This design was run with modified .lib files in place of the original ASAP7 PDK's. Gate delays, capacitances and power were changed (see the excerpt below), so these are not the results of the original ASAP7. The PDK's .lef, .gds and wire RC files are unchanged.

<file path="src/rtl/regfile_wb_arbiter.sv">
// regfile_wb_arbiter
//   Write-back arbiter in front of the 32-word 1W2R register-file SRAM. It is
//   the only driver of SRAM write port C. It merges two write-back sources:
//     - ALU: full-word writes, high priority, no buffering.
//     - LSU: byte-masked writes, queued in a small FIFO.
//   The arbiter expands byte enables into the SRAM's active-low bit-write mask.
//   It drops writes to register 0. A starvation counter forces the LSU to win
//   when its FIFO head has waited too long.
//
// Ports
//   CLK, RESET                    clock (posedge), async active-high reset
//   ALU_VALID/READY/ADDR/DATA     ALU write-back request (valid/ready)
//   LSU_VALID/READY/ADDR/DATA/BE  LSU write-back request (valid/ready, BE active-high)
//   WEC, BWC, DC, AC              registered SRAM write port (WEC and BWC active-low)
//   PENDING                       FIFO non-empty or write in flight (hazard hint)
//   FIFO_COUNT                    current LSU FIFO occupancy
module regfile_wb_arbiter #(
  parameter int unsigned WORD_COUNT   = 32,
  parameter int unsigned FIFO_DEPTH   = 4,
  parameter int unsigned STARVE_LIMIT = 8,
  parameter int unsigned ZERO_REG_EN  = 1
) (
  input  logic                            CLK,
  input  logic                            RESET,
  input  logic                            ALU_VALID,
  output logic                            ALU_READY,
  input  logic [$clog2(WORD_COUNT)-1:0]   ALU_ADDR,
  input  logic [31:0]                     ALU_DATA,
  input  logic                            LSU_VALID,
  output logic                            LSU_READY,
  input  logic [$clog2(WORD_COUNT)-1:0]   LSU_ADDR,
  input  logic [31:0]                     LSU_DATA,
  input  logic [3:0]                      LSU_BE,
  output logic                            WEC,
  output logic [31:0]                     BWC,
  output logic [31:0]                     DC,
  output logic [$clog2(WORD_COUNT)-1:0]   AC,
  output logic                            PENDING,
  output logic [$clog2(FIFO_DEPTH):0]     FIFO_COUNT
);

  localparam int unsigned AW = $clog2(WORD_COUNT);
  localparam int unsigned PW = $clog2(FIFO_DEPTH);
  localparam int unsigned CW = PW + 1;
  localparam int unsigned SW = $clog2(STARVE_LIMIT + 1);

  localparam logic [CW-1:0] FULL_CNT  = CW'(FIFO_DEPTH);
  localparam logic [SW-1:0] LIMIT_CNT = SW'(STARVE_LIMIT);

  typedef enum logic [1:0] {
    SEL_IDLE,
    SEL_ALU,
    SEL_FIFO
  } sel_e;

  // FIFO storage and bookkeeping
  logic [AW-1:0] r_fifo_addr [FIFO_DEPTH];
  logic [31:0]   r_fifo_data [FIFO_DEPTH];
  logic [3:0]    r_fifo_be   [FIFO_DEPTH];
  logic [PW-1:0] r_wr_ptr;
  logic [PW-1:0] r_rd_ptr;
  logic [CW-1:0] r_count;
  logic [SW-1:0] r_starve_cnt;

  // Output registers
  logic          r_wec;
  logic [31:0]   r_bwc;
  logic [31:0]   r_dc;
  logic [AW-1:0] r_ac;

  // Combinational control
  logic          w_nonempty;
  logic          w_starve;
  logic          w_alu_ready;
  logic          w_lsu_ready;
  logic          w_push;
  logic          w_pop;
  sel_e          w_sel;
  logic [AW-1:0] w_head_addr;
  logic [31:0]   w_head_data;
  logic [3:0]    w_head_be;
  logic [31:0]   w_head_bwc;
  logic          w_alu_drop;
  logic          w_head_drop;

  assign w_nonempty  = (r_count != '0);
  assign w_starve    = (r_starve_cnt == LIMIT_CNT);
  assign w_alu_ready = ~w_starve;
  // Ready comes from registered occupancy only. A pop in the same cycle does
  // not open a slot for the incoming request.
  assign w_lsu_ready = (r_count != FULL_CNT);
  assign w_push      = LSU_VALID & w_lsu_ready;

  assign w_head_addr = r_fifo_addr[r_rd_ptr];
  assign w_head_data = r_fifo_data[r_rd_ptr];
  assign w_head_be   = r_fifo_be[r_rd_ptr];

  assign w_alu_drop  = (ZERO_REG_EN != 0) && (ALU_ADDR == '0);
  assign w_head_drop = (ZERO_REG_EN != 0) && (w_head_addr == '0);

  // Priority order: a starved head first, then the ALU, then any queued LSU write.
  always_comb begin
    w_sel = SEL_IDLE;
    if (w_starve && w_nonempty) begin
      w_sel = SEL_FIFO;
    end else if (ALU_VALID && w_alu_ready) begin
      w_sel = SEL_ALU;
    end else if (w_nonempty) begin
      w_sel = SEL_FIFO;
    end
  end

  assign w_pop = (w_sel == SEL_FIFO);

  // Each cleared byte enable sets its 8 mask bits to 1, which masks those bits.
  always_comb begin
    w_head_bwc = '1;
    for (int unsigned i = 0; i < 4; i++) begin
      w_head_bwc[8*i +: 8] = {8{~w_head_be[i]}};
    end
  end

  // Storage needs no reset: an entry is read only after it has been written.
  always_ff @(posedge CLK) begin
    if (w_push) begin
      r_fifo_addr[r_wr_ptr] <= LSU_ADDR;
      r_fifo_data[r_wr_ptr] <= LSU_DATA;
      r_fifo_be[r_wr_ptr]   <= LSU_BE;
    end
  end

  always_ff @(posedge CLK or posedge RESET) begin
    if (RESET) begin
      r_wr_ptr <= '0;
      r_rd_ptr <= '0;
      r_count  <= '0;
    end else begin
      if (w_push) begin
        r_wr_ptr <= r_wr_ptr + PW'(1);
      end
      if (w_pop) begin
        r_rd_ptr <= r_rd_ptr + PW'(1);
      end
      case ({w_push, w_pop})
        2'b10:   r_count <= r_count + CW'(1);
        2'b01:   r_count <= r_count - CW'(1);
        default: r_count <= r_count;
      endcase
    end
  end

  // The counter measures how long the current head has waited. It restarts on
  // every pop, so the next head gets a full STARVE_LIMIT window.
  always_ff @(posedge CLK or posedge RESET) begin
    if (RESET) begin
      r_starve_cnt <= '0;
    end else if (!w_nonempty || w_pop) begin
      r_starve_cnt <= '0;
    end else if (r_starve_cnt != LIMIT_CNT) begin
      r_starve_cnt <= r_starve_cnt + SW'(1);
    end
  end

  // A dropped register-0 write is still consumed, but WEC stays high and the
  // data, address and mask registers keep their values, as in an idle cycle.
  always_ff @(posedge CLK or posedge RESET) begin
    if (RESET) begin
      r_wec <= 1'b1;
      r_bwc <= '1;
      r_dc  <= '0;
      r_ac  <= '0;
    end else begin
      case (w_sel)
        SEL_ALU: begin
          if (w_alu_drop) begin
            r_wec <= 1'b1;
          end else begin
            r_wec <= 1'b0;
            r_ac  <= ALU_ADDR;
            r_dc  <= ALU_DATA;
            r_bwc <= '0;
          end
        end
        SEL_FIFO: begin
          if (w_head_drop) begin
            r_wec <= 1'b1;
          end else begin
            r_wec <= 1'b0;
            r_ac  <= w_head_addr;
            r_dc  <= w_head_data;
            r_bwc <= w_head_bwc;
          end
        end
        default: begin
          r_wec <= 1'b1;
        end
      endcase
    end
  end

  assign ALU_READY  = w_alu_ready;
  assign LSU_READY  = w_lsu_ready;
  assign WEC        = r_wec;
  assign BWC        = r_bwc;
  assign DC         = r_dc;
  assign AC         = r_ac;
  assign PENDING    = w_nonempty | ~r_wec;
  assign FIFO_COUNT = r_count;

endmodule

</file>
<file path="config.mk">
export PLATFORM = asap7
export DESIGN_NAME = regfile_wb_arbiter
export DESIGN_NICKNAME = d
export VERILOG_FILES = /design/src/rtl/regfile_wb_arbiter.sv
export SDC_FILE = /design/constraint.sdc
export NUM_CORES = 1
export LEC_CHECK = 0
export ABC_AREA = 1
export BUFFER_PORTS_ARGS = -buffer_cell BUFx2_ASAP7_75t_R
export CELL_PAD_IN_SITES_DETAIL_PLACEMENT = 1
export CELL_PAD_IN_SITES_GLOBAL_PLACEMENT = 1
export CORE_MARGIN = 3
export CORE_UTILIZATION = 45
export CORNER = TC
export DETAILED_ROUTE_END_ITERATION = 8
export HOLD_SLACK_MARGIN = 6.0
export PLACE_DENSITY = 0.86
export SLEW_MARGIN = 20
export SYNTH_ARGS = -nofsm -noshare
export SYNTH_HDL_FRONTEND = slang
export SYNTH_SLANG_ARGS = --single-unit
export TC_NLDM_LIB_FILES = /design/modified/asap7sc7p5t_AO_RVT_TT_nldm_211120.lib /design/modified/asap7sc7p5t_INVBUF_RVT_TT_nldm_220122.lib /design/modified/asap7sc7p5t_OA_RVT_TT_nldm_211120.lib /design/modified/asap7sc7p5t_SIMPLE_RVT_TT_nldm_211120.lib /design/modified/asap7sc7p5t_SEQ_RVT_TT_nldm_220123.lib
export TNS_END_PERCENT = 1
</file>
<file path="constraint.sdc">
# times in ps, capacitances in fF
create_clock -name CLK -period 960 [get_ports CLK]
set_input_delay 192 -clock CLK [delete_from_list [all_inputs] [get_ports CLK]]
set_output_delay 192 -clock CLK [all_outputs]
set_load 3 [all_outputs]
</file>
<file path="asap7_excerpts/config.mk">
# From asap7/config.mk (excerpt)
# The design's config.mk overrides what is set with ?=.
export DONT_USE_CELLS          = *x1p*_ASAP7* *xp*_ASAP7*
export DONT_USE_CELLS          += SDF* ICG*
export MIN_ROUTING_LAYER       ?= M2
export MIN_CLK_ROUTING_LAYER   ?= M4
export MAX_ROUTING_LAYER       ?= M7
</file>
<file path="asap7_excerpts/tech.lef">
# From asap7/lef/asap7_tech_1x_201209.lef (excerpt)
LAYER M1
  TYPE ROUTING ;
  DIRECTION VERTICAL ;
  PITCH 0.036 ;
  WIDTH 0.018 ;
END M1
LAYER M2
  TYPE ROUTING ;
  DIRECTION HORIZONTAL ;
  WIDTH 0.018 ;
  PITCH 0.045 0.036 ;
END M2
LAYER M3
  TYPE ROUTING ;
  DIRECTION VERTICAL ;
  PITCH 0.036 ;
  WIDTH 0.018 ;
END M3
LAYER M4
  TYPE ROUTING ;
  DIRECTION HORIZONTAL ;
  PITCH 0.048 ;
  WIDTH 0.024 ;
END M4
LAYER M5
  TYPE ROUTING ;
  DIRECTION VERTICAL ;
  PITCH 0.048 ;
  WIDTH 0.024 ;
END M5
LAYER M6
  TYPE ROUTING ;
  DIRECTION HORIZONTAL ;
  PITCH 0.064 ;
  WIDTH 0.032 ;
END M6
LAYER M7
  TYPE ROUTING ;
  DIRECTION VERTICAL ;
  PITCH 0.064 ;
  WIDTH 0.032 ;
  TYPE ROUTING ;
  DIRECTION VERTICAL ;
END M7
# From asap7/lef/asap7sc7p5t_28_R_1x_220121a.lef (excerpt)
SITE asap7sc7p5t
  CLASS CORE ;
  SIZE 0.054 BY 0.270 ;
END asap7sc7p5t
</file>
<file path="asap7_excerpts/setRC.tcl">
# From asap7/setRC.tcl (excerpt)
# kohm/um and fF/um, for estimates until the routed wires are extracted.
set_layer_rc -layer M2 -resistance 4.62311E-02 -capacitance 1.84542E-01
set_layer_rc -layer M3 -resistance 3.63251E-02 -capacitance 1.53955E-01
set_layer_rc -layer M4 -resistance 2.03083E-02 -capacitance 1.89434E-01
set_layer_rc -layer M5 -resistance 1.93005E-02 -capacitance 1.71593E-01
set_layer_rc -layer M6 -resistance 1.18619E-02 -capacitance 1.76146E-01
set_layer_rc -layer M7 -resistance 1.25311E-02 -capacitance 1.47030E-01
set_wire_rc -signal -resistance 3.23151E-02 -capacitance 1.73323E-01
set_wire_rc -clock -resistance 5.13971E-02 -capacitance 1.44549E-01
</file>
<file path="asap7_excerpts/modified/cells.lib">
/* modified .lib: these are not the original PDK's values */
/* Excerpt of the modified library that the flow read. It holds, for a selection of cell families,
   the type with the most total area after synthesis of run 1. It also covers part of the worst
   setup path after synthesis of run 1. Some of that path's arcs have their delay table, with only
   the index points near the path's slews and loads. Of an arc's conditions, only those that set its
   delay on the path are kept. Further tables are examples, with their first few index points only.
   Units and nominal conditions, the same in each file, are given once. Everything else is left out.
   */
/* /design/modified/asap7sc7p5t_AO_RVT_TT_nldm_211120.lib (modified) */
library (asap7sc7p5t_AO_RVT_TT_nldm_211120) {
  delay_model : table_lookup;
  capacitive_load_unit (1,ff);
  leakage_power_unit : "1pW";
  time_unit : "1ps";
  voltage_unit : "1V";
  nom_voltage : 0.7;
  lu_table_template (delay_template_7x7_x1) {
    variable_1 : input_net_transition;
    variable_2 : total_output_net_capacitance;
  }
  cell (AO21x1_ASAP7_75t_R) {
    area : 0.08748;
    leakage_power () {
      value : 154.093;
    }
    pin (Y) {
      direction : output;
      function : "(A1 * A2) + (B)";
    }
    pin (A1) {
      direction : input;
      capacitance : 0.511543;
    }
    pin (A2) {
      direction : input;
      capacitance : 0.524418;
    }
    pin (B) {
      direction : input;
      capacitance : 0.525078;
    }
  }
  cell (AOI21x1_ASAP7_75t_R) {
    area : 0.11664;
    pin (Y) {
      direction : output;
      function : "(!A1 * !B) + (!A2 * !B)";
      timing () {
        related_pin : "A1";
        timing_sense : negative_unate;
        timing_type : combinational;
        cell_fall (delay_template_7x7_x1) {
          index_1 ("40, 80");
          index_2 ("0.72, 1.44");
          values ( \
            "29.6177, 36.0507", \
            "38.2905, 46.9585" \
          );
        }
      }
    }
    pin (A1) {
      direction : input;
      capacitance : 1.02352;
    }
    pin (A2) {
      direction : input;
      capacitance : 0.886226;
    }
    pin (B) {
      direction : input;
      capacitance : 1.04362;
    }
  }
}
/* /design/modified/asap7sc7p5t_INVBUF_RVT_TT_nldm_220122.lib (modified) */
library (asap7sc7p5t_INVBUF_RVT_TT_nldm_211120) {
  lu_table_template (delay_template_7x7_x1) {
    variable_1 : input_net_transition;
    variable_2 : total_output_net_capacitance;
  }
  cell (BUFx2_ASAP7_75t_R) {
    area : 0.0729;
    leakage_power () {
      value : 237.381;
    }
    pin (Y) {
      direction : output;
      function : "A";
      timing () {
        related_pin : "A";
        timing_sense : positive_unate;
        timing_type : combinational;
        cell_rise (delay_template_7x7_x1) {
          index_1 ("20, 40, 80");
          index_2 ("5.76, 11.52");
          values ( \
            "46.6719, 63.6991", \
            "54.9419, 72.0418", \
            "66.0302, 83.222" \
          );
        }
        cell_fall (delay_template_7x7_x1) {
          index_1 ("10, 20, 40");
          index_2 ("2.88, 5.76");
          values ( \
            "34.3726, 42.1624", \
            "39.6923, 47.3829", \
            "49.464, 57.2844" \
          );
        }
      }
    }
    pin (A) {
      direction : input;
      capacitance : 0.454137;
    }
  }
  cell (INVx1_ASAP7_75t_R) {
    area : 0.04374;
    leakage_power () {
      value : 77.2498;
    }
    pin (Y) {
      direction : output;
      function : "!A";
      timing () {
        related_pin : "A";
        timing_sense : negative_unate;
        timing_type : combinational;
        cell_rise (delay_template_7x7_x1) {
          index_1 ("5, 10");
          index_2 ("0.72, 1.44");
          values ( \
            "8.15044, 11.6127", \
            "10.2652, 13.7068" \
          );
        }
      }
    }
    pin (A) {
      direction : input;
      capacitance : 0.595131;
    }
  }
}
/* /design/modified/asap7sc7p5t_OA_RVT_TT_nldm_211120.lib (modified) */
library (asap7sc7p5t_OA_RVT_TT_nldm_211120) {
  lu_table_template (delay_template_7x7_x1) {
    variable_1 : input_net_transition;
    variable_2 : total_output_net_capacitance;
  }
  power_lut_template (power_template_7x7_x1) {
    variable_1 : input_transition_time;
    variable_2 : total_output_net_capacitance;
  }
  cell (OA21x2_ASAP7_75t_R) {
    area : 0.10206;
    leakage_power () {
      value : 229.39;
    }
    pin (Y) {
      direction : output;
      function : "(A1 * B) + (A2 * B)";
      internal_power () {
        related_pin : "B";
        when : "(!A1 * A2)";
        rise_power (power_template_7x7_x1) {
          index_1 ("5, 10");
          index_2 ("1.44, 2.88, 5.76");
          values ( \
            "0.173348, 0.181725, 0.190224", \
            "0.169653, 0.177777, 0.186493" \
          );
        }
      }
    }
    pin (A1) {
      direction : input;
      capacitance : 0.477028;
    }
    pin (A2) {
      direction : input;
      capacitance : 0.503006;
    }
    pin (B) {
      direction : input;
      capacitance : 0.492482;
    }
  }
  cell (OAI21x1_ASAP7_75t_R) {
    area : 0.11664;
    pin (Y) {
      direction : output;
      function : "(!A1 * !A2) + (!B)";
      timing () {
        related_pin : "A1";
        timing_sense : negative_unate;
        timing_type : combinational;
        cell_rise (delay_template_7x7_x1) {
          index_1 ("20, 40");
          index_2 ("1.44, 2.88");
          values ( \
            "30.0984, 39.6363", \
            "39.2275, 50.5876" \
          );
        }
      }
      timing () {
        related_pin : "B";
        timing_sense : negative_unate;
        timing_type : combinational;
        when : "(!A1 * A2)";
        cell_fall (delay_template_7x7_x1) {
          index_1 ("5, 10");
          index_2 ("0.72, 1.44, 2.88");
          values ( \
            "13.7398, 17.3595, 24.3349", \
            "16.3917, 19.8438, 26.89" \
          );
        }
      }
    }
    pin (A1) {
      direction : input;
      capacitance : 0.956664;
    }
    pin (A2) {
      direction : input;
      capacitance : 0.819147;
    }
    pin (B) {
      direction : input;
      capacitance : 1.07559;
    }
  }
}
/* /design/modified/asap7sc7p5t_SIMPLE_RVT_TT_nldm_211120.lib (modified) */
library (asap7sc7p5t_SIMPLE_RVT_TT_nldm_211120) {
  lu_table_template (delay_template_7x7_x1) {
    variable_1 : input_net_transition;
    variable_2 : total_output_net_capacitance;
  }
  power_lut_template (power_template_7x7_x1) {
    variable_1 : input_transition_time;
    variable_2 : total_output_net_capacitance;
  }
  cell (AND3x1_ASAP7_75t_R) {
    area : 0.08748;
    leakage_power () {
      value : 156.178;
    }
    pin (Y) {
      direction : output;
      function : "(A * B * C)";
      timing () {
        related_pin : "A";
        timing_sense : positive_unate;
        timing_type : combinational;
        cell_rise (delay_template_7x7_x1) {
          index_1 ("5, 10, 20");
          index_2 ("0.72, 1.44");
          values ( \
            "39.4258, 46.2341", \
            "41.7582, 48.6517", \
            "46.9172, 53.6125" \
          );
        }
      }
    }
    pin (A) {
      direction : input;
      capacitance : 0.566165;
    }
    pin (B) {
      direction : input;
      capacitance : 0.530894;
    }
    pin (C) {
      direction : input;
      capacitance : 0.530198;
    }
  }
  cell (NAND2x1_ASAP7_75t_R) {
    area : 0.08748;
    leakage_power () {
      value : 135.941;
    }
    pin (Y) {
      direction : output;
      function : "(!A) + (!B)";
      timing () {
        related_pin : "A";
        timing_sense : negative_unate;
        timing_type : combinational;
        cell_rise (delay_template_7x7_x1) {
          index_1 ("5, 10");
          index_2 ("0.72, 1.44");
          values ( \
            "17.8486, 22.947", \
            "20.7991, 26.0649" \
          );
        }
      }
    }
    pin (A) {
      direction : input;
      capacitance : 0.960478;
    }
    pin (B) {
      direction : input;
      capacitance : 0.960621;
    }
  }
  cell (NOR2x1_ASAP7_75t_R) {
    area : 0.08748;
    leakage_power () {
      value : 142.789;
    }
    pin (Y) {
      direction : output;
      function : "(!A * !B)";
      timing () {
        related_pin : "B";
        timing_sense : negative_unate;
        timing_type : combinational;
        cell_rise (delay_template_7x7_x1) {
          index_1 ("40, 80");
          index_2 ("0.72, 1.44, 2.88");
          values ( \
            "26.8053, 34.9078, 47.6416", \
            "34.0295, 45.0722, 62.0744" \
          );
        }
      }
      internal_power () {
        related_pin : "B";
        rise_power (power_template_7x7_x1) {
          index_1 ("5, 10");
          index_2 ("0.72, 1.44");
          values ( \
            "0.262293, 0.267434", \
            "0.253977, 0.261887" \
          );
        }
      }
    }
    pin (A) {
      direction : input;
      capacitance : 0.911238;
    }
    pin (B) {
      direction : input;
      capacitance : 0.925634;
    }
  }
  cell (OR4x1_ASAP7_75t_R) {
    area : 0.10206;
    leakage_power () {
      value : 108.369;
    }
    pin (Y) {
      direction : output;
      function : "(A) + (B) + (C) + (D)";
      timing () {
        related_pin : "A";
        timing_sense : positive_unate;
        timing_type : combinational;
        cell_rise (delay_template_7x7_x1) {
          index_1 ("5, 10, 20");
          index_2 ("0.72, 1.44, 2.88");
          values ( \
            "19.9748, 24.5121, 33.1301", \
            "22.4833, 26.999, 35.6251", \
            "26.7973, 31.3158, 39.953" \
          );
        }
      }
    }
    pin (A) {
      direction : input;
      capacitance : 0.560404;
    }
    pin (B) {
      direction : input;
      capacitance : 0.518744;
    }
    pin (C) {
      direction : input;
      capacitance : 0.51491;
    }
    pin (D) {
      direction : input;
      capacitance : 0.533198;
    }
  }
  cell (TIEHIx1_ASAP7_75t_R) {
    area : 0.04374;
    leakage_power () {
      value : 1.44677;
    }
    pin (H) {
      direction : output;
      function : "1";
    }
  }
  cell (XOR2x2_ASAP7_75t_R) {
    area : 0.16038;
    leakage_power () {
      value : 239.295;
    }
    pin (Y) {
      direction : output;
      function : "(A * !B) + (!A * B)";
      timing () {
        related_pin : "A";
        timing_sense : positive_unate;
        timing_type : combinational;
        when : "!B";
        cell_rise (delay_template_7x7_x1) {
          index_1 ("5, 10");
          index_2 ("1.44, 2.88");
          values ( \
            "32.9242, 38.508", \
            "34.6483, 40.2283" \
          );
        }
      }
    }
    pin (A) {
      direction : input;
      capacitance : 0.837962;
    }
    pin (B) {
      direction : input;
      capacitance : 0.884548;
    }
  }
}
/* /design/modified/asap7sc7p5t_SEQ_RVT_TT_nldm_220123.lib (modified) */
library (asap7sc7p5t_SEQ_RVT_TT_nldm_220123) {
  lu_table_template (delay_template_7x7) {
    variable_1 : input_net_transition;
    variable_2 : total_output_net_capacitance;
  }
  power_lut_template (passive_power_template_7x1) {
    variable_1 : input_transition_time;
  }
  cell (DFFHQNx1_ASAP7_75t_R) {
    area : 0.2916;
    leakage_power () {
      value : 340.011;
    }
    pin (QN) {
      direction : output;
      function : "IQN";
      timing () {
        related_pin : "CLK";
        timing_sense : non_unate;
        timing_type : rising_edge;
        cell_rise (delay_template_7x7) {
          index_1 ("5, 10");
          index_2 ("0.72, 1.44, 2.88");
          values ( \
            "54.8562, 60.5574, 69.843", \
            "56.8752, 62.5829, 71.8705" \
          );
        }
      }
    }
    pin (CLK) {
      direction : input;
      capacitance : 0.588673;
      internal_power () {
        when : "(!D * !QN)";
        fall_power (passive_power_template_7x1) {
          index_1 ("5, 10, 20");
          values ( \
            "0.585314, 0.581813, 0.575796" \
          );
        }
      }
    }
    pin (D) {
      direction : input;
      capacitance : 0.692939;
    }
    ff (IQN,IQNN) {
      clocked_on : "CLK";
      next_state : "!D";
    }
  }
}
</file>
# results with the modified .lib
Cells and area after synthesis of run 1, for the excerpt's cell types
{"cell_type": "DFFHQNx1", "count": 164, "total_area_um2": 47.822}
{"cell_type": "NOR2x1", "count": 169, "total_area_um2": 14.784}
{"cell_type": "OA21x2", "count": 128, "total_area_um2": 13.064}
{"cell_type": "AO21x1", "count": 146, "total_area_um2": 12.772}
{"cell_type": "NAND2x1", "count": 137, "total_area_um2": 11.985}
{"cell_type": "BUFx2", "count": 89, "total_area_um2": 6.488}
{"cell_type": "AND3x1", "count": 59, "total_area_um2": 5.161}
{"cell_type": "INVx1", "count": 108, "total_area_um2": 4.724}
{"cell_type": "AOI21x1", "count": 40, "total_area_um2": 4.666}
{"cell_type": "OAI21x1", "count": 35, "total_area_um2": 4.082}
{"cell_type": "XOR2x2", "count": 7, "total_area_um2": 1.123}
{"cell_type": "OR4x1", "count": 1, "total_area_um2": 0.102}
{"cell_type": "TIEHIx1", "count": 1, "total_area_um2": 0.044}
{"cell_type": "types not in the excerpt (15)", "count": 155, "total_area_um2": 32.222}
{"cell_type": "all cells", "count": 1239, "total_area_um2": 159.039}

Cell delays on the worst setup path before layout of run 1
Ideal clock, no wire load.
{"block": "synth_path_start", "path_type": "in2reg", "input_arrival_ps": 192.0}
{"cell_type": "OAI21x1", "pins": "B->Y", "edge_in_out": "rise->fall", "input_slew_ps": 0.0, "fanout": 2, "load_fF": 1.38, "cell_delay_ps": 14.6, "out_arrival_ps": 206.6}
{"cell_type": "BUFx2", "pins": "A->Y", "edge_in_out": "fall->fall", "input_slew_ps": 32.6, "fanout": 10, "load_fF": 5.59, "cell_delay_ps": 53.2, "out_arrival_ps": 259.7}
{"cell_type": "OAI21x1", "pins": "A1->Y", "edge_in_out": "fall->rise", "input_slew_ps": 34.8, "fanout": 4, "load_fF": 2.44, "cell_delay_ps": 44.4, "out_arrival_ps": 304.1}
{"cell_type": "BUFx2", "pins": "A->Y", "edge_in_out": "rise->rise", "input_slew_ps": 55.8, "fanout": 10, "load_fF": 9.55, "cell_delay_ps": 70.6, "out_arrival_ps": 374.7}
{"cell_type": "BUFx2", "pins": "A->Y", "edge_in_out": "rise->rise", "input_slew_ps": 67.9, "fanout": 10, "load_fF": 10.11, "cell_delay_ps": 75.6, "out_arrival_ps": 450.4}
{"cell_type": "AOI21x1", "pins": "A1->Y", "edge_in_out": "rise->fall", "input_slew_ps": 71.7, "fanout": 1, "load_fF": 0.92, "cell_delay_ps": 38.8, "out_arrival_ps": 489.2}
{"cell_type": "NOR2x1", "pins": "B->Y", "edge_in_out": "fall->rise", "input_slew_ps": 44.1, "fanout": 1, "load_fF": 0.70, "cell_delay_ps": 27.3, "out_arrival_ps": 516.5}
{"block": "synth_path_end", "arrival_ps": 516.5, "required_ps": 931.6, "setup_slack_ps": 415.2}

# results with the modified .lib
==> results of run 1 <==
-- stage by stage --
stage,utilization (%),cells
2_1_floorplan,-,1291
3_3_place_gp,49.29,1487
3_5_place_dp,49.29,1487
4_1_cts,51.45,1545
5_1_grt,51.45,1545
6_report,51.45,1545
-- layer usage --
| layer | track usage [%] | wire (um) | up-vias |
|---|---|---|---|
| M1 | - | - | 4241 |
| M2 | 16.16 | 1490 | 5926 |
| M3 | 12.18 | 1535 | 470 |
| M4 | 3.131 | 386 | 127 |
| M5 | 3.444 | 270 | 8 |
| M6 | 0 | 0 | 0 |
| M7 | 0 | 0 | - |
-- registers in the layout (all words and copies together) (netlist names) --
register,cells
AC,5
BWC,4
DC,32
FIFO_COUNT,3
WEC,1
r_fifo_addr,20
r_fifo_be,16
r_fifo_data,128
r_rd_ptr,2
r_starve_cnt,4
r_wr_ptr,2
-- critical path: cells and delay by family (launching register included) --
kind / cells / cell delay (ps)
buffers and inverters: 3 / 216
DFF: 1 / 94
AOI/OAI and AO/OA: 2 / 125
and+or+nand+nor: 4 / 215
-- path summary, 6_finish.rpt --
check                      depth (start not counted)           from         endpoint
min in group asynchronous                          2          RESET  r_starve_cnt[3]
min                                                1        BWC[15]          BWC[15]
max in group asynchronous                          3          RESET           BWC[7]
max                                                9  FIFO_COUNT[0]            DC[4]
min reg2reg                                        1        BWC[15]          BWC[15]
max reg2reg                                        9  FIFO_COUNT[0]            DC[4]
-- cells in the final DEF, fill, tap and decap left out --
cell / n
AOI211x1_ASAP7_75t_R: 4
OAI22x1_ASAP7_75t_R: 34
XOR2x2_ASAP7_75t_R: 7
NAND3x1_ASAP7_75t_R: 2
AO21x1_ASAP7_75t_R: 146
NAND2x2_ASAP7_75t_R: 4
NOR2x1_ASAP7_75t_R: 169
AND2x2_ASAP7_75t_R: 18
AOI22x1_ASAP7_75t_R: 1
OAI21x1_ASAP7_75t_R: 35
BUFx4_ASAP7_75t_R: 5
OR4x1_ASAP7_75t_R: 1
AND3x1_ASAP7_75t_R: 59
DFFHQNx1_ASAP7_75t_R: 164
INVx4_ASAP7_75t_R: 2
BUFx6f_ASAP7_75t_R: 4
OR2x2_ASAP7_75t_R: 1
INVx1_ASAP7_75t_R: 116
DFFASRHQNx1_ASAP7_75t_R: 53
BUFx3_ASAP7_75t_R: 14
INVx3_ASAP7_75t_R: 6
AOI21x1_ASAP7_75t_R: 40
OA21x2_ASAP7_75t_R: 128
INVx2_ASAP7_75t_R: 8
TIEHIx1_ASAP7_75t_R: 53
NOR2x2_ASAP7_75t_R: 4
AND3x4_ASAP7_75t_R: 1
NAND2x1_ASAP7_75t_R: 137
BUFx8_ASAP7_75t_R: 33
BUFx2_ASAP7_75t_R: 160
-- layout make-up --
| type | instances | area share, % |
|---|---|---|
| multi-input combinational | 791 | 43.44 |
| clock buffer | 41 | 3.674 |
| tie | 53 | 1.310 |
| clock inverter | 17 | 0.5189 |
| inverter | 115 | 2.957 |
| sequential | 217 | 38.37 |
| timing repair buffer | 175 | 7.488 |
| tap | 136 | 2.241 |
-- kinds of logic after synthesis --
| group | after synthesis | synth area share (%) |
|---|---|---|
| simple gates | 396 | 22.25 |
| compound gates | 388 | 25.39 |
| buf+inv | 230 | 8.920 |
| flops | 217 | 42.70 |
| xor+xnor | 7 | 0.7059 |
| other cells | 1 | 0.02750 |
-- power by group through the flow --
stage	registers, uW	clock network, uW	logic, uW
3_3_place_gp	579	0	858
6_report	569	313	865
4_1_cts	570	316	871
2_1_floorplan	572	0	761
5_1_grt	576	326	911
3_5_place_dp	581	0	868
==> impl.org, run 1 <==
** Final layout
- Final layout net count :: 1,470
- In the final layout, flip-flops and latches occupy 67.91 sq um.
- 0 antenna diodes ended up in the layout.
- With fillers left out, the area of the finished cells amounts to 177.0 sq um.
- Multi-input logic area :: 76.89 sq um
- Cells with a size suffix above 1 make up 28.03% of the layout.
- Compared with the post-synthesis result, the final layout area differs by 11.29%.
- After filler insertion, the fill cell instance count of the layout stands at 2,380.

** Floorplan
- Area of the die :: 615.0 sq um
- After floorplanning, the core was divided into 68 placement rows.
- 158 I/O pins were placed.
- For this configuration, the core starts out at a cell density of 46.23%.
- Measured along the x axis, the die boundary spans 24.80 um.
- Core footprint :: 344.0 sq um
- Die extent in y :: 24.80 um

** Global routing
- Wire length of the first global-routing pass :: 5625 um
- Maximum number of pins on one net before global-route repair :: 64
- Via count of the first global-routing pass :: 10,250
- Global routing finished with a remaining overflow of 0.
- Overall Global Routing Usage :: 7.074%

** Logic synthesis
- The number of different library cells used by synthesis comes to 28.
- In this run, synthesis produced a sequential element count of 217.
- The biggest area contributor in the post-synthesis netlist is DFFHQNx1_ASAP7_75t_R.
- Most used standard cell by instance count after synthesis :: NOR2x1_ASAP7_75t_R
- Most common flop cell mapped by yosys :: DFFHQNx1_ASAP7_75t_R
- Sequential cells were found to cover 42.70% of the synthesized design area.
- Synthesis handed over a netlist of 1,239 instances.
- Share of async-settable or async-resettable flops after synthesis :: 24.42%
- In this run the biggest area consumer among cell types represents 30.07% of the synthesized area.
- After synthesis, the mean cell area works out to 0.1284 sq um.
- Warning count from the yosys run :: 1
- Area contributors post-synth :: DFFHQNx1_ASAP7_75t_R (30%), DFFASRHQNx1_ASAP7_75t_R (13%), NOR2x1_ASAP7_75t_R (9.3%)
- In the synthesized netlist, the cells that appear most often are NOR2x1_ASAP7_75t_R (169), DFFHQNx1_ASAP7_75t_R (164), AO21x1_ASAP7_75t_R (146), NAND2x1_ASAP7_75t_R (137), OA21x2_ASAP7_75t_R (128).
- Mapped Area :: 159.0 sq um

** STA
- Number of hold violations in the final report :: 0
- Hold is met by 77.93 ps.
- At the pin with the least slew margin, the transition time is 244.6 ps.
- Clock period minus final worst setup slack :: 697.5 ps
- In the post-route analysis, the smallest setup slack over all paths is 262.5 ps.
- Worst-case headroom to the max-slew limit :: 23.56%
- The count of pins over their slew limit is 0.
- Setup repair after global routing left no endpoint under its margin.
- Setup violation total in the final timing report :: 0
- Share of the clock period used by the worst path :: 72.66%
- Setup total negative slack on the finished layout was measured at 0 ps.
- For this run, the top clock speed supported by timing is 1434 MHz.
- Maximum clock skew at final layout :: 10.65 ps

** Power and ir drop
- Net switching is 35.56% of the power.
- Power spread over the standard cell area amounts to 9869 nW/um^2.
- Power, Total :: 1747 uW
- Switching power of the nets :: 621.1 uW
- Combinational share of power :: 49.5%
- Static leakage :: 0.1977 uW
- In this run, the clock network consumes 17.9% of the power.
- Sequential cells account for 32.6% of the total power.
- Cell internal power was estimated by the tool at 1126 uW.
- Worst IR drop on VDD :: 2.729 mV

** Min path
- The min-delay analysis places its worst path in the category reg -> reg.

** CTS
- In this run, CTS created clock tree buffers numbering 35.
- Number of sinks driven by the clock tree :: 217
- Post-cts repair resize count :: 0
- Clock tree synthesis selected as its root buffer the cell BUFx4_ASAP7_75t_R.
- Clock tree from TritonCTS :: done
- Clock insertion delay at the later pin of the skew report :: 146 ps
- Max clock buf depth :: 3
- Hold repair after CTS inserted 0 buffers.
- The clock tree synthesis step divided the H-tree into 2 levels.
- The number of setup buffers added after CTS is 0.
- Clock-pin slew was measured on the worst setup and hold paths at 23 ps.

** Run
- Max-capacitance violation count :: 0

** Drt
- The final route contains 10,770 vias.
- Detailed-route wire length per cell :: 2.384 um
- Post-detailed-route DRC marker count :: 0
- Number of design-rule violations left by the first detailed-router iteration :: 149
- The first detailed-routing pass ran for 4 iterations.
- Total detailed-routing wirelength :: 3683 um
- ANT nets after route :: 0
- Dividing the detail-routed via count by the number of cells gives 6.972.

** Worst setup path
- Critical path endpoint category :: flop
- Along the worst path, the maximum fanout reaches 25.
- Cell Chain, Critical Path :: AND3x4 > INVx2 > NAND2x1 > BUFx3 > OAI21x1 > OAI21x1 > BUFx3 > NOR2x1 > NOR2x1
- R2r setup slk :: 262 ps
- The critical path is of the reg -> reg type.
- Delay of the slowest cell on the worst path :: 101 ps
- Critical Path Start Type :: flop
- Signal arrival time at the worst endpoint :: 812 ps
- Data required time of the worst path :: 1074 ps
- Worst-path cell with the longest stage delay :: BUFx3_ASAP7_75t_R

** Placement
- HPWL Detailed :: 2616 um
- At the placement stage, the worst setup path has a slack of 238.5 ps.
- Buffers placed on the I/O ports in this run total 157.
- Placer's final routability congestion estimate :: 0.5516
- In this run the cell area measured after placement is 169.6 sq um.

** Run status
- Run status :: complete, no violations
(Power assumes the default switching activity.)
==> run 2, diff against run 1 <==
- clock period: 960 -> 670 ps (I/O delays scaled with it)
# results with the modified .lib
==> run 2 against run 1 <==
Total power rose by 45%. Die area did not move. Critical path type unchanged. Combinational power rose by 45%. Critical path depth did not move. Core utilization rose by 0.49 points. Via count rose by 0.76%. Critical endpoint is now DC[8]. Fmax rose by 15%. Setup slack got worse by 200 ps.
==> impl.org, run 2 (same netlist as run 1, synthesis figures left out) <==
** Run status
- Run status :: complete, no violations

** STA
- The count of final hold-check violations was 0.
- Accumulated negative setup slack :: 0 ps
- Worst-case headroom to the max-slew limit :: 25.03%
- At the pin with the least slew margin, the transition time is 239.9 ps.
- For the final database, setup skew stands at 9.978 ps.
- The count of pins over their slew limit was 0.
- Share of the clock period used by the worst path :: 90.20%
- Setup violations remaining at the end of the flow were counted as 0.
- Setup repair after global routing left no endpoint under its margin.
- Static timing analysis puts the maximum clock frequency at 1655 MHz.
- Clock period minus final worst setup slack :: 604.3 ps

** Worst setup path
- The largest single stage delay on the critical path is 95 ps.
- Largest fanout on the critical path :: 41
- Worst-path cell with the longest stage delay :: DFFASRHQNx1_ASAP7_75t_R
- The signal on the critical path passes through AND3x4 > INVx2 > NAND2x1 > INVx1 > NAND2x1 > OAI21x1 > BUFx6f > NOR2x1 > NOR2x1.
- The most critical setup path has its startpoint at FIFO_COUNT[0].
- STA classifies the critical path startpoint as a flop.
- In this run the register-to-register setup slack is 66 ps.
- Data required time of the worst path :: 783 ps
- Critical path endpoint category :: flop
- The critical path is of the reg -> reg type.
- Depth of the worst register-to-register path :: 9
- Data on the critical path arrives at its endpoint at 717 ps.
- In this run the critical register-to-register path is captured at DC[8].
- In this run the critical register-to-register path is launched from FIFO_COUNT[0].

** Final layout
- Fraction of layout instances using a drive strength above 1 :: 28.36%
- Antenna cell count :: 0
- Ranked by flip-flop count, first place goes to r_fifo_data.
- Relative area change from synthesis to final layout :: 12.36%
- Leaving out fill and tap cells, the most frequent cell in the layout is NOR2x1_ASAP7_75t_R.
- The register with the most flip-flops in the layout has 128 of them.
- Finished layout cell area :: 178.7 sq um
- Most frequent cells in the layout :: NOR2x1_ASAP7_75t_R (169), DFFHQNx1_ASAP7_75t_R (164), BUFx2_ASAP7_75t_R (159), AO21x1_ASAP7_75t_R (146), NAND2x1_ASAP7_75t_R (137)
- For this run, the post-layout net count is 1,477.

** CTS
- Buffers added to address setup during post-CTS repair amount to 0.
- Worst-path clk slew :: 22 ps
- H-tree Lvls :: 2
- Clock tree from TritonCTS :: done
- The longest clock path from root to sink contains 3 buffers.
- After clock tree synthesis, the flow added hold-fix buffers numbering 0.
- For this design, the sink count on the clock tree is 217.
- Number of CTS-inserted buffers :: 35
- CTS placed an instance of BUFx4_ASAP7_75t_R at the clock tree root.
- For the worst-skew pair, the clock arrives at the later sink with an insertion delay of 144 ps.
- Once the clock tree was built, the resizer swapped 0 gates to a different size.

** Placement
- Placer's final routability congestion estimate :: 0.5535
- Port bufs :: 157
- Cell area after placement :: 170.5 sq um
- HPWL Detailed :: 2626 um

** Drt
- Number of design-rule violations left by the first detailed-router iteration :: 249
- Dividing the detail-routed wire length by the instance count gives 2.372 um.
- ANT nets after route :: 0
- Total detailed-routing wirelength :: 3677 um
- Pre-Repair DR Iteration Count :: 4
- Summing over every cut layer, the via total after detailed routing is 10,850.
- For this run, design rule violations remaining after detail routing come to 0.
- Via-per-instance ratio :: 7.003

** Global routing
- After global routing the overflow that remains totals 0.
- M3 layer usage reported by global route :: 11.64%
- Via count of the first global-routing pass :: 10,220
- The first global-routing pass estimated 5637 um of wire.
- In the global route stage, overall resource usage came out at 7.003%.
- Maximum number of pins on one net before global-route repair :: 73
- M2 Resource Use GR :: 16.32%
- The global routing stage identified its most utilized layer as M2.
- Fraction of M4 tracks used by global routing :: 3.238%

** Floorplan
- For this configuration, the core starts out at a cell density of 46.23%.
- Die Span X :: 24.80 um
- The region available for standard cell placement spans 344.0 sq um.
- 158 I/O pins were placed.
- Area of the die :: 615.0 sq um
- Measured along the y axis, the die boundary spans 24.80 um.
- Site row count :: 68

** Min path
- Hold Crit Class :: in -> async

** Power and ir drop
- For this design the static power due to leakage is 0.2045 uW.
- Power density over cell area :: 14,190 nW/um^2
- The completed layout was analyzed and its total power is 2535 uW.
- Worst IR drop on VDD :: 3.858 mV

** Run
- Max-capacitance violation count :: 0
==> run 2: critical path, delay by kind of cell (launching register included) <==
kind,cells,cell delay (ps)
buf+inv,3,169
compound gates,1,29
simple gates,5,265
flops,1,95
==> run 2: per-stage QoR <==
step                instances  worst slack, ps  util, %  hold WS [ps]
global route             1550            36.08    51.94         31.26
detailed placement       1492            84.19    49.56         75.85
global placement         1492            100.3    49.56         76.40
finish                   1550            65.68    51.94         36.24
floorplan                1291            164.5        -         70.90
CTS                      1548            70.32    51.75         35.57
==> run 2: cell type report <==
cell class / count / area [sq um]
clock buffers: 43 / 6.838
clock inverters: 13 / 0.7290
fillers: 2378 / 165.3
inverters: 115 / 5.234
multi-input cells: 791 / 76.89
flip-flops and latches: 217 / 67.91
well taps: 136 / 3.966
tie cells: 53 / 2.318
repair buffers: 182 / 14.80
==> run 2: layer usage <==
metal  share of wire (%)  wire length [um]
M4                    12               440
M7                     0                 0
M2                    40              1474
M5                   7.5               277
M6                     0                 0
M3                    40              1483
==> run 2: worst max path at each step <==
stage / depth (start not counted) / to
6_report: 9 / DC[8]
5_1_grt: 9 / DC[8]
4_1_cts: 9 / DC[8]
3_5_place_dp: 9 / BWC[23]
3_3_place_gp: 10 / r_fifo_data[0][27]
2_1_floorplan: 10 / r_fifo_addr[0][4]
==> run 2: power breakdown <==
part	switching [uW]	leakage [uW]	internal [uW]	total (uW)
clock network	158	0.0169	305	463
registers	101	0.0692	717	818
logic	635	0.118	620	1250
total	893	0.204	1640	2540
==> run 3, diff against run 2 <==
- MAX_ROUTING_LAYER: unset -> M5
# results with the modified .lib
==> run 3 against run 2 <==
Combinational power about the same. Setup slack worse by 2.4 ps. Clock skew is 1.0 ps higher. Critical path type unchanged. Critical endpoint is now r_fifo_data[0][27]. Largest cell class unchanged. Largest power group unchanged.
==> impl.org, run 3 (same netlist as run 1, synthesis figures left out) <==
** Drt
- Pre-Repair DR Iteration Count :: 4
- The detailed router finished its first iteration with 153 violations.
- Dividing the detail-routed wire length by the instance count gives 2.391 um.
- The final layout contains routed wiring with a total length of 3690 um.
- Via-per-instance ratio :: 7.000
- ANT nets after route :: 0
- The routed layout has 10,800 vias.
- After detailed routing, the number of remaining DRC violations is 0.

** CTS
- After clock tree synthesis, the setup repair step added 0 buffers.
- H-tree Lvls :: 2
- Hold-fix buffers at CTS :: 0
- Clock insertion delay at the later pin of the skew report :: 142 ps
- TritonCTS built the clock tree.
- Worst-path clk slew :: 23 ps
- Clock root cell :: BUFx4_ASAP7_75t_R
- Gates resized during post-CTS repair numbered 0.
- Number of sinks driven by the clock tree :: 217
- Max clock buf depth :: 3
- Number of CTS-inserted buffers :: 34

** Placement
- Placer's final routability congestion estimate :: 0.5892
- After detailed placement, the total cell area comes to 170.4 sq um.
- In this run the tool buffered the top-level ports with 157 buffer cells.
- After legalization and detailed placement, the total HPWL measured 2640 um.

** Power and ir drop
- Int Power :: 1638 uW
- Static leakage :: 0.2014 uW
- Dividing total power by cell area gives a power density of 14,200 nW/um^2.
- Worst IR drop on VDD :: 3.691 mV
- Of the total power, the clock network draws 18.3%.
- Switching power of the nets :: 887.5 uW
- Combinational logic is responsible for 49.4% of the overall power.
- Sequential cell fraction of total power :: 32.3%
- Switching portion of total power :: 35.14%

** STA
- Minimum hold slack :: 39.71 ps
- Clock period minus final worst setup slack :: 606.7 ps
- Measured against its own limit, the worst slew margin works out to 24.87%.
- The count of final hold-check violations came to 0.
- Share of the clock period used by the worst path :: 90.55%
- Setup violations remaining at the end of the flow were counted as 0.
- Slew of the pin with the lowest slew margin :: 240.4 ps
- Maximum clock skew at final layout :: 11.01 ps
- After routing, the total negative slack on setup checks comes to 0 ps.
- Maximum frequency from static timing analysis :: 1648 MHz
- The count of pins over their slew limit came to 0.
- Setup repair after global routing left no endpoint under its margin.

** Final layout
- Leaving out fill and tap cells, the most frequent cell in the layout is NOR2x1_ASAP7_75t_R.
- Cells fill 51.69% of the core in the end.
- Summing all non-filler instances in the final layout gives an area of 177.8 sq um.
- Most frequent cells in the layout :: NOR2x1_ASAP7_75t_R (169), DFFHQNx1_ASAP7_75t_R (164), BUFx2_ASAP7_75t_R (157), AO21x1_ASAP7_75t_R (146), NAND2x1_ASAP7_75t_R (137)
- Fraction of layout instances using a drive strength above 1 :: 28.36%
- In the final design database the tool counted 1,473 nets.
- Number of flip-flops under the largest register name :: 128
- Relative area change from synthesis to final layout :: 11.81%
- Register ranked first by flip-flop count :: r_fifo_data
- Antenna cell count :: 0

** Run status
- The run finished with clean final reports.

** Floorplan
- Die extent in y :: 24.80 um
- The initial utilization of the core area, before any placement, comes to 46.23%.
- Core footprint :: 344.0 sq um
- For this design the top-level I/O count stands at 158.
- Site row count :: 68
- The die covers 615.0 sq um.
- Measured along the x axis, the die boundary spans 24.80 um.

** Worst setup path
- STA classifies the critical path startpoint as a flop.
- Signal arrival time at the worst endpoint :: 727 ps
- For the worst setup path, the data required time is 791 ps.
- Worst-path cell with the longest stage delay :: DFFASRHQNx1_ASAP7_75t_R
- Critical path endpoint category :: flop
- The setup path with the least slack is of type reg -> reg.
- R2r setup slk :: 63 ps
- In this run the worst path has a maximum fanout of 34.
- On the worst path, the slowest cell contributes a delay of 93 ps.
- Cell Chain, Critical Path :: INVx2 > NOR2x2 > NAND2x2 > NAND2x2 > NOR2x2 > AND2x2 > INVx3 > BUFx3 > NAND2x1 > OA21x2

** Run
- Max-capacitance violation count :: 0

** Global routing
- Global routing consumed, over all layers together, 9.185% of the routing resources.
- Wire length of the first global-routing pass :: 5678 um
- GRT overflow :: 0
- Via count of the first global-routing pass :: 10,300
- Maximum number of pins on one net before global-route repair :: 73

** Min path
- The tightest min-delay check is of the in -> async type.
run 3: cell count changes in the layout (fill, tap and decap cells not counted):
cell	change
BUFx10_ASAP7_75t_R	-1
INVx2_ASAP7_75t_R	+1
BUFx16f_ASAP7_75t_R	-2
BUFx4_ASAP7_75t_R	+1
BUFx5_ASAP7_75t_R	+1
INVx1_ASAP7_75t_R	-5
INVx3_ASAP7_75t_R	+1
BUFx2_ASAP7_75t_R	-2
BUFx8_ASAP7_75t_R	+1
INVx4_ASAP7_75t_R	-1
INVx5_ASAP7_75t_R	-1
run 3: stage by stage:
step | power (uW) | cells | setup WS, ps
5_1_grt | 2617 | 1543 | 42.93
4_1_cts | 2537 | 1543 | 73.95
6_report | 2526 | 1543 | 63.33
3_5_place_dp | 2084 | 1491 | 88.07
3_3_place_gp | 2066 | 1491 | 98.45
2_1_floorplan | 1910 | 1291 | 164.5
run 3: worst max-delay path: cells and delay by family (launching register included):
family | cells | cell delay (ps)
AO/OA/AOI/OAI | 1 | 44
buffers and inverters | 3 | 151
flip-flops | 1 | 93
AND/OR/NAND/NOR | 6 | 263
run 3: final timing paths:
check	from	end	cells past startpoint
min in group CLK	LSU_ADDR[1]	r_fifo_addr[0][1]	2
min	RESET	DC[28]	2
max	FIFO_COUNT[1]	r_fifo_data[0][27]	10
max reg2reg	FIFO_COUNT[1]	r_fifo_data[0][27]	10
min reg2reg	BWC[30]	BWC[30]	1
max in group asynchronous	RESET	DC[7]	3
run 3: power groups by stage:
stage	sequential [uW]	combinational, uW	clock [uW]
after floorplan	820	1090	0
after global placement	831	1230	0
after detailed placement	834	1250	0
after CTS	818	1250	464
after global routing	827	1310	479
final	817	1250	461
run 3: layout make-up:
class / count / area [sq um]
Clock buffer: 44 / 6.969
Clock inverter: 8 / 0.4520
Fill cell: 2371 / 166.2
Inverter: 115 / 5.234
Multi-Input combinational cell: 791 / 76.89
Sequential cell: 217 / 67.91
Tap cell: 136 / 3.966
Tie cell: 53 / 2.318
Timing Repair Buffer: 179 / 14.07
run 3: per-layer routing:
layer	global-route usage, %	wire [um]	vias up
M7	-	0	-
M6	-	0	0
M5	3.155	259	0
M4	2.594	354	135
M3	12.31	1518	469
M2	16.73	1557	5955
M1	-	-	4242
